==> config.mk <==
export PLATFORM = asap7
export DESIGN_NAME = jtpopeye_ioctl_tx
export DESIGN_NICKNAME = d
export VERILOG_FILES = /design/src/rtl/jtpopeye_ioctl_tx.sv
export SDC_FILE = /design/constraint.sdc
export NUM_CORES = 1
export LEC_CHECK = 0
export BUFFER_PORTS_ARGS = -buffer_cell BUFx2_ASAP7_75t_R
export CAP_MARGIN = 20
export CORE_MARGIN = 1.5
export CORE_UTILIZATION = 30
export CORNER = BC
export DETAILED_ROUTE_END_ITERATION = 16
export PLACE_DENSITY = 0.6
export SYNTH_ARGS = -nofsm -noshare
export SYNTH_HDL_FRONTEND = slang
export SYNTH_SLANG_ARGS = --single-unit
==> constraint.sdc <==
# times in ps, capacitances in fF
create_clock -name clk_rom -period 680 [get_ports clk_rom]
set_clock_uncertainty 15 [all_clocks]
set_input_delay 68 -clock clk_rom [delete_from_list [all_inputs] [get_ports clk_rom]]
set_output_delay 68 -clock clk_rom [all_outputs]
set_load 2 [all_outputs]
==> src/rtl/jtpopeye_ioctl_tx.sv <==
// ROM download transmitter: turns a valid/ready byte stream into the
// downloading/ioctl_addr/ioctl_data/ioctl_wr write stream used by the PROM/SDRAM loaders.
module jtpopeye_ioctl_tx #(
    parameter int TOTAL = 22'h12000,
    parameter int GAP   = 4,
    parameter int LEAD  = 2
) (
    input  logic        clk_rom,
    input  logic        rst,
    input  logic        start,
    input  logic        abort,
    input  logic [7:0]  src_data,
    input  logic        src_valid,
    output logic        src_ready,
    output logic        downloading,
    output logic [21:0] ioctl_addr,
    output logic [7:0]  ioctl_data,
    output logic        ioctl_wr,
    output logic        done
);

    typedef enum logic [2:0] {
        S_IDLE,
        S_LEAD,
        S_FETCH,
        S_STROBE,
        S_GAP
    } state_t;

    localparam int LW = (LEAD > 1) ? $clog2(LEAD) : 1;
    localparam int GW = (GAP > 1) ? $clog2(GAP) : 1;
    localparam logic [LW-1:0] LEAD_LAST = LW'(LEAD - 1);
    localparam logic [GW-1:0] GAP_LAST  = GW'((GAP > 0) ? GAP - 1 : 0);
    localparam logic [21:0]   ADDR_LAST = 22'(TOTAL - 1);

    state_t        state_reg, state_next;
    logic [LW-1:0] lead_cnt_reg, lead_cnt_next;
    logic [GW-1:0] gap_cnt_reg, gap_cnt_next;
    logic [21:0]   addr_reg, addr_next;
    logic [7:0]    data_reg, data_next;
    logic          dl_reg, dl_next;
    logic          done_reg, done_next;
    logic          first_reg, first_next;
    logic          accept;

    // An abort in FETCH withdraws ready so the source never loses a byte.
    assign src_ready   = (state_reg == S_FETCH) && !abort;
    assign accept      = src_ready && src_valid;
    assign ioctl_wr    = (state_reg == S_STROBE);
    assign downloading = dl_reg;
    assign ioctl_addr  = addr_reg;
    assign ioctl_data  = data_reg;
    assign done        = done_reg;

    always_comb begin
        state_next    = state_reg;
        lead_cnt_next = lead_cnt_reg;
        gap_cnt_next  = gap_cnt_reg;
        addr_next     = addr_reg;
        data_next     = data_reg;
        dl_next       = dl_reg;
        first_next    = first_reg;
        done_next     = 1'b0;

        case (state_reg)
            S_IDLE: begin
                if (start && !abort) begin
                    state_next    = S_LEAD;
                    dl_next       = 1'b1;
                    addr_next     = '0;
                    lead_cnt_next = '0;
                    first_next    = 1'b1;
                end
            end
            S_LEAD: begin
                if (lead_cnt_reg == LEAD_LAST) begin
                    state_next = S_FETCH;
                end else begin
                    lead_cnt_next = lead_cnt_reg + LW'(1);
                end
            end
            S_FETCH: begin
                // Address advances on acceptance, keeping it stable through the idle wait.
                if (accept) begin
                    data_next  = src_data;
                    first_next = 1'b0;
                    state_next = S_STROBE;
                    if (!first_reg) begin
                        addr_next = addr_reg + 22'd1;
                    end
                end
            end
            S_STROBE: begin
                if (GAP > 0) begin
                    state_next   = S_GAP;
                    gap_cnt_next = '0;
                end else if (addr_reg == ADDR_LAST) begin
                    state_next = S_IDLE;
                    dl_next    = 1'b0;
                    done_next  = 1'b1;
                end else begin
                    state_next = S_FETCH;
                end
            end
            S_GAP: begin
                if (gap_cnt_reg == GAP_LAST) begin
                    if (addr_reg == ADDR_LAST) begin
                        state_next = S_IDLE;
                        dl_next    = 1'b0;
                        done_next  = 1'b1;
                    end else begin
                        state_next = S_FETCH;
                    end
                end else begin
                    gap_cnt_next = gap_cnt_reg + GW'(1);
                end
            end
            default: begin
                state_next = S_IDLE;
                dl_next    = 1'b0;
            end
        endcase

        if (abort && (state_reg != S_IDLE)) begin
            state_next = S_IDLE;
            dl_next    = 1'b0;
            done_next  = 1'b0;
        end
    end

    always_ff @(posedge clk_rom) begin
        if (rst) begin
            state_reg    <= S_IDLE;
            lead_cnt_reg <= '0;
            gap_cnt_reg  <= '0;
            addr_reg     <= '0;
            data_reg     <= '0;
            dl_reg       <= 1'b0;
            done_reg     <= 1'b0;
            first_reg    <= 1'b0;
        end else begin
            state_reg    <= state_next;
            lead_cnt_reg <= lead_cnt_next;
            gap_cnt_reg  <= gap_cnt_next;
            addr_reg     <= addr_next;
            data_reg     <= data_next;
            dl_reg       <= dl_next;
            done_reg     <= done_next;
            first_reg    <= first_next;
        end
    end

endmodule
**Word-level counts from Yosys, hierarchy flattened**

Cells that the tools add are included.
W data, S select, Z words.

- Logic and storage cells: 69
- Flip-flop bits (word level): 39
- Input bits: 13
- Output and inout port bits: 34

- Bitwise gates (word level): 3
- $add $sub $neg: 3
- Eq/ne operators: 13
- Reduce and logical (&&, ||, !) cells: 20
- Muxes and demuxes: 22

Operators by type and width:

| operator | count |
|---|---|
| $mux W22 | 3 |
| $pmux W22 S2 | 1 |
| $add A22 B1 Y22 const B | 1 |
| $eq A22 B17 Y1 const B | 1 |
| $pmux W3 S5 | 1 |
| $ne A2 B2 Y1 const B | 7 |
| $mux W3 | 4 |
| $reduce_and A4 Y1 | 3 |
| $mux W1 | 7 |
| $eq A3 B2 Y1 const B | 2 |
| $reduce_and A2 Y1 | 3 |
| $reduce_bool A2 Y1 | 3 |
| $logic_and A1 B1 Y1 | 4 |
| $mux W2 | 2 |
| $pmux W1 S2 | 2 |
| $pmux W2 S2 | 1 |
| $reduce_or A4 Y1 | 1 |
| $eq A3 B1 Y1 const B | 1 |
| $eq A3 B3 Y1 const B | 1 |
| $logic_not A3 Y1 | 1 |
| $not A1 Y1 | 3 |
| $pmux W1 S3 | 1 |
| $reduce_and A3 Y1 | 1 |
| $reduce_bool A3 Y1 | 1 |
| other kinds (6) | 6 |

**Longest topological paths before layout**

Gate-level depths: netlist of the first run.

- Word-level depth: 5
- Gate-level depth with buffers: 7
- Mapped depth without buffers: 5

**Worst setup path after synthesis of the first run**

OpenSTA, ideal clock, no wires.

- Kind: register to register
- From: register addr_reg[6], in the netlist ioctl_addr[6]
- To: register addr_reg[16], in the netlist ioctl_addr[16]
- Path buffers: 2
- Path slack: 455.4 ps
- Stages on the path, launching flop included: 8
- Clock period less this slack: 224.6 ps
- Arrival time: 194.5 ps
- Required time: 649.9 ps
- Library setup time: 15.1 ps
- Cells stage by stage: DFFHQNx1 -> OR5x1 -> BUFx6f -> OR3x1 -> BUFx6f -> OR4x1 -> NOR3x1 -> OA22x2

- Longest elaborated chain between the ends: 4

RTL lines:

| what | line | RTL |
|---|---|---|
| start: declaration | 39 | `logic [21:0] addr_reg, addr_next;` |
| start signal: assignment | 145 | `addr_reg <= addr_next;` |
| $add A22 B1 Y22 | 89 | `addr_next = addr_reg + 22'd1;` |
| $mux W22 | 88 | `if (!first_reg) begin` |
| $mux W22 | 84 | `if (accept) begin` |
| $pmux W22 S2 | 65 | `case (state_reg)` |

No other way between the ends. The select of a mux whose other input is x is not followed.
A chain may end at the register's enable or synchronous reset.

**Worst setup path in the final report of the first run**

- From: register state_reg[1]
- To: output port ioctl_wr

- Longest elaborated chain between the ends: 1

RTL lines:

| what | line | RTL |
|---|---|---|
| start: declaration | 36 | `state_t state_reg, state_next;` |
| start signal: assignment | 142 | `state_reg <= state_next;` |
| $eq A3 B2 Y1 | 49 | `assign ioctl_wr = (state_reg == S_STROBE);` |
| end: declaration | 18 | `output logic ioctl_wr,` |

No other way between the ends.

==> impl_metrics.py, run 1 <==
metrics = {
    "floorplanning": {
        "die_area_um2": 179,
        "initial_utilization_pct": 30.4,
        "die_height_um": 13.4,
        "core.rowCount": 38,
        "die_w_um": 13.4,
        "core-area_um2": 106,
        "ios": 47,
    },
    "cts": {
        "root_buffer": "BUFx2",
        "clk_latency_ps": 41,
        "cts_hold_buf": 0,
        "post_cts.repair.setup_buffers": 0,
        "post_cts_resized": 0,
        "clkSinkCount": 39,
        "clockBufferDepth": 2,
        "cts_inserted_buffers": 5,
        "cts_htree_levels": 2,
        "cts_tree": "done",
        "path_clk_slew_ps": 26,
    },
    "final_layout": {
        "final_util_pct": 34.9,
        "area_growth_pct": 14.9,
        "drive_gt1_share_pct": 31.8,
        "instances_no_fill": 381,
        "postLayoutCellArea_um2": 37.2,
        "diodes": 0,
        "largest_reg_flops": 22,
        "nets": 317,
    },
    "worst_setup_path": {
        "reg2reg_from": "state_reg[2]",
        "worstPathMaxFanout": 15,
        "cp_num_buf_inv": 2,
        "crit_cells": 3,
        "crit_start": "state_reg[1]",
        "cp-start-kind": "flip-flop",
        "crit_required_ps": 597,
        "end_kind": "primary output",
        "slowest_delay_ps": 72,
        "r2r_cells": 5,
        "cp.arrival_ps": 192,
        "slowest_stage": "DFFHQNx1",
        "path_cells": "INVx1 -> AND3x1 -> BUFx2",
        "cp_top_family": "flip-flops",
        "criticalPathCategory": "reg2out",
    },
    "synthesis": {
        "synth_common_cells": "INVx1, DFFHQNx1, OR3x1",
        "async_reset_ff_share_pct": 0,
        "yosysSeqAreaShare_pct": 35.2,
        "synth_seq_cells": 39,
        "synthFlopType": "DFFHQNx1",
        "synth_cells": 268,
        "syn-num-nets": 281,
        "synth_area_per_cell_um2": 0.121,
        "yosysMostFrequentCell": "INVx1",
        "ys_types": 34,
        "synth_top_area_cell": "DFFHQNx1",
        "synth_top_area_share_pct": 35.2,
        "synthTopCellsByArea": "DFFHQNx1, INVx1, OR3x1",
        "syn_area_um2": 32.3,
        "yosys_warnings": 1,
    },
    "sta": {
        "worst_slew_pin_slew_ps": 102,
        "period_needed_ps": 275,
        "setup_viol": 0,
        "max_freq_mhz": 3630,
        "slew_violations": 0,
        "slew-limit-headroom_pct": 68.0,
        "setup_ws_ps": 405,
        "rsz0062_at_grt": "false",
        "fin_crit_sh_pct": 40.5,
        "hold_viol_final": 0,
        "fin_tns_setup_ps": 0,
    },
    "placed_design": {
        "io_buffers": 46,
        "placed_area_um2": 36.4,
        "dp_hpwl_um": 522,
        "placedCellCount": 373,
        "place_ws_ps": 415,
        "gp_congestion": 0.530,
    },
    "grt": {
        "grt_pass1_vias": 2287,
        "grt_max_degree": 19,
        "grt_pass1_wl_um": 1090,
        "grt_overflow": 0,
        "grt.total_usage_pct": 4.59,
    },
    "min_path": {
        "min-delay-start": "ioctl_addr[21]",
        "hold_path_depth": 1,
        "hold_class": "reg2reg",
    },
    "routing": {
        "drtAntennaViolNets": 0,
        "wl_m4_um": 46,
        "drtIter0Drc": 49,
        "wl_m2_um": 309,
        "first_pass_iters": 3,
        "via_count": 2388,
        "wl_per_cell_um": 1.77,
        "drc_errors": 0,
        "wl_um": 676,
        "wl_m3_um": 302,
        "vias_per_cell": 6.27,
    },
    "power_and_ir_drop": {
        "power_density_nw_per_um2": 5090,
        "p_leak_nw": 21.5,
        "irDropWorstVdd_v": 0.00129,
    },
    "outcome": {
        "outcome": "complete, no violations",
    },
    "flow_run": {
        "max_cap_viol_count": 0,
    },
}
==> worst paths after layout <==
check / slack [ps] / end
max: 405 / ioctl_wr
min: 23 / ioctl_addr[21]
max reg2reg: 412 / ioctl_addr[11]
min reg2reg: 23 / ioctl_addr[21]
==> layer usage <==
metal | track usage (%) | up-vias | share of wire, %
M7 | 0 | - | 0
M6 | 0 | 0 | 0
M5 | 1.02 | 0 | 2.5
M4 | 1.74 | 26 | 6.8
M3 | 8.62 | 118 | 45
M2 | 11.0 | 1248 | 46
M1 | - | 996 | -
==> worst register-to-register path, stage by stage (launching register included) <==
cell and delay, ps:
DFFHQNx1 70, NAND2x1 22, OR4x1 68, OR2x2 39
OR5x1 35, AOI21x1 10
==> layout by cell type, fill, tap and decap left out <==
cell,count
AO221x1,1
AOI211x1,3
BUFx12,1
OA211x2,11
OA22x2,2
AND2x2,12
AOI21x1,8
INVx3,1
OR5x1,4
OR3x1,22
OR4x1,10
NAND3x1,2
DFFHQNx1,39
OAI21x1,1
AO31x2,1
OR2x2,2
AOI22x1,5
XOR2x2,1
OA21x2,12
OR3x2,1
NOR3x1,2
BUFx2,51
AO32x1,1
INVx1,44
NAND2x1,20
AO21x1,9
OAI22x1,3
NOR2x1,14
AND3x1,9
AOI221x1,1
BUFx4f,1
AND5x1,3
AND4x1,7
OR4x2,1
==> layout make-up <==
cell class              instances  area (um2)
repair buffers                 46        3.35
fillers                       566        69.2
multi-input cells             168        17.5
well taps                      76        2.22
flip-flops and latches         39        11.4
clock inverters                 1      0.0729
inverters                      44        1.92
clock buffers                   7       0.714
==> where the power goes <==
part           switching (mW)  internal (mW)  total [mW]  leakage [nW]
combinational          0.0206         0.0165      0.0371          14.5
sequential            0.00486         0.0916      0.0965          6.42
clock                  0.0312         0.0243      0.0554         0.582
total                  0.0566          0.132       0.189          21.5
==> kinds of logic (layout without fill, tap and decap cells) <==
family / count (synthesis) / in the layout / share of synthesized area (%)
compound gates: 58 / 58 / 21.7
buf+inv: 61 / 98 / 10.7
simple gates: 109 / 109 / 31.9
flops: 39 / 39 / 35.2
xor+xnor: 1 / 1 / 0.496
==> per-stage QoR <==
step                      total power [mW]  hold WS, ps
after CTS                            0.190         23.2
after global routing                 0.194         24.7
after floorplan                      0.131         20.9
final                                0.189         23.2
after detailed placement             0.137         22.2
after global placement               0.137         22.2
No activity file was read; power rests on OpenSTA's default activity.
==> run 2, diff against run 1 <==
- clock period: 680 -> 260 ps (I/O delays scaled with it)
==> run 2 against run 1 <==
- global-route usage up 0.23 points
- sequential share of layout area down 1.6 points
- die area unchanged
- critical path type is now reg2reg
- critical endpoint is now ioctl_addr[19]
- largest power group unchanged
==> impl_metrics.py, run 2 (synthesis results as in run 1) <==
metrics = {
    "worst_setup_path": {
        "cp_top_family": "simple AND/OR/NAND/NOR gates",
        "cp_num_buf_inv": 0,
        "slowest_delay_ps": 57,
        "cp-start-kind": "flip-flop",
        "criticalPathCategory": "reg2reg",
        "path_cells": "AND2x2 -> AND2x2 -> AND3x1 -> AND5x1 -> AO221x1",
        "worstPathMaxFanout": 10,
        "end_kind": "flip-flop",
        "cp.arrival_ps": 245,
        "crit_top_cell": "AND2x2",
        "slowest_stage": "DFFHQNx1",
        "regToRegSetupSlack_ps": 32,
        "crit_required_ps": 278,
    },
    "floorplanning": {
        "die_area_um2": 179,
        "die_w_um": 13.4,
        "core-area_um2": 106,
        "initial_utilization_pct": 30.4,
        "die_height_um": 13.4,
        "ios": 47,
        "core.rowCount": 38,
    },
    "power_and_ir_drop": {
        "irDropWorstVdd_v": 0.00313,
        "power_density_nw_per_um2": 12700,
        "p_total_mw": 0.498,
        "p_leak_nw": 23.1,
    },
    "routing": {
        "drc_errors": 0,
        "vias_per_cell": 6.35,
        "drtAntennaViolNets": 0,
        "wl_um": 707,
        "via_count": 2590,
        "first_pass_iters": 3,
        "drtIter0Drc": 60,
        "wl_per_cell_um": 1.73,
    },
    "grt": {
        "grt_pass1_vias": 2457,
        "grt_pass1_wl_um": 1140,
        "grt_max_degree": 18,
        "grt.total_usage_pct": 4.82,
        "grt_overflow": 0,
    },
    "sta": {
        "hold_ws_ps": 4.20,
        "rsz0062_at_grt": "false",
        "period_needed_ps": 228,
        "max_freq_mhz": 4390,
        "slew-limit-headroom_pct": 77.1,
        "slew_violations": 0,
        "hold_viol_final": 0,
        "fin_tns_setup_ps": 0,
        "setup_viol": 0,
        "fin_crit_sh_pct": 87.5,
        "worst_slew_pin_slew_ps": 73.2,
    },
    "final_layout": {
        "nets": 344,
        "postLayoutCellArea_um2": 39.2,
        "largest_reg_flops": 22,
        "layout_common_cells": "BUFx2, INVx1, DFFHQNx1, OR3x1, NAND2x1",
        "drive_gt1_share_pct": 37.3,
        "area_growth_pct": 21.2,
        "diodes": 0,
        "final_common_cell": "BUFx2",
    },
    "cts": {
        "post_cts_resized": 0,
        "path_clk_slew_ps": 25,
        "cts_inserted_buffers": 5,
        "post_cts.repair.setup_buffers": 0,
        "root_buffer": "BUFx2",
        "clk_latency_ps": 40,
        "cts_htree_levels": 2,
        "cts_hold_buf": 20,
        "clkSinkCount": 39,
        "clockBufferDepth": 2,
        "cts_tree": "done",
    },
    "min_path": {
        "hold_class": "in2reg",
    },
    "flow_run": {
        "max_cap_viol_count": 0,
    },
    "placed_design": {
        "io_buffers": 46,
        "dp_hpwl_um": 528,
        "gp_congestion": 0.528,
        "placed_area_um2": 37.0,
    },
    "outcome": {
        "outcome": "complete, no violations",
    },
}
==> run 2: cell count changes in the layout (fill, tap and decap cells not counted) <==
cell / before / now
INVx3: 1 / 0
BUFx4f: 1 / 0
BUFx3: 0 / 7
BUFx2: 51 / 73
==> run 2: cell type report <==
class	count	area, um2
tap	76	2.22
multi-input combinational	168	17.5
sequential	39	11.4
inverter	44	1.92
timing repair buffer	73	5.42
fill	543	67.2
clock buffer	8	0.744
==> run 2: power by group <==
group          total [mW]  internal, mW  switching [mW]
Clock               0.138        0.0617          0.0768
Sequential          0.249         0.239         0.00931
Combinational       0.111        0.0514          0.0598
==> run 2: stage by stage <==
stage | utilization [%] | std cells | setup WS (ps)
after floorplan | - | 268 | 35.5
after global placement | 34.8 | 380 | 33.9
after detailed placement | 34.8 | 380 | 30.9
after CTS | 36.8 | 408 | 34.4
after global routing | 36.8 | 408 | 26.2
final | 36.8 | 408 | 32.4
==> run 2: worst paths after layout <==
path | start | to | depth (start not counted)
worst max-delay path | state_reg[0] | ioctl_addr[19] | 5
worst min-delay path | abort | state_reg[0] | 4
worst max register to register | state_reg[0] | ioctl_addr[19] | 5
worst min register to register | ioctl_addr[21] | ioctl_addr[21] | 1
==> run 2: worst reg2reg max path, delay by kind of cell, from the launching register on <==
family / cells / stage delay [ps]
DFF: 1 / 57
and+or+nand+nor: 4 / 134
AOI/OAI and AO/OA: 1 / 16
==> run 2: metal layers <==
metal  GRT usage [%]  routed length, um  part of all wire, %
M6                 0                  0                    0
M4              1.83                 60                  8.5
M3              9.52                335                   47
M5              1.23                 19                  2.7
M7                 0                  0                    0
M2              10.9                291                   41
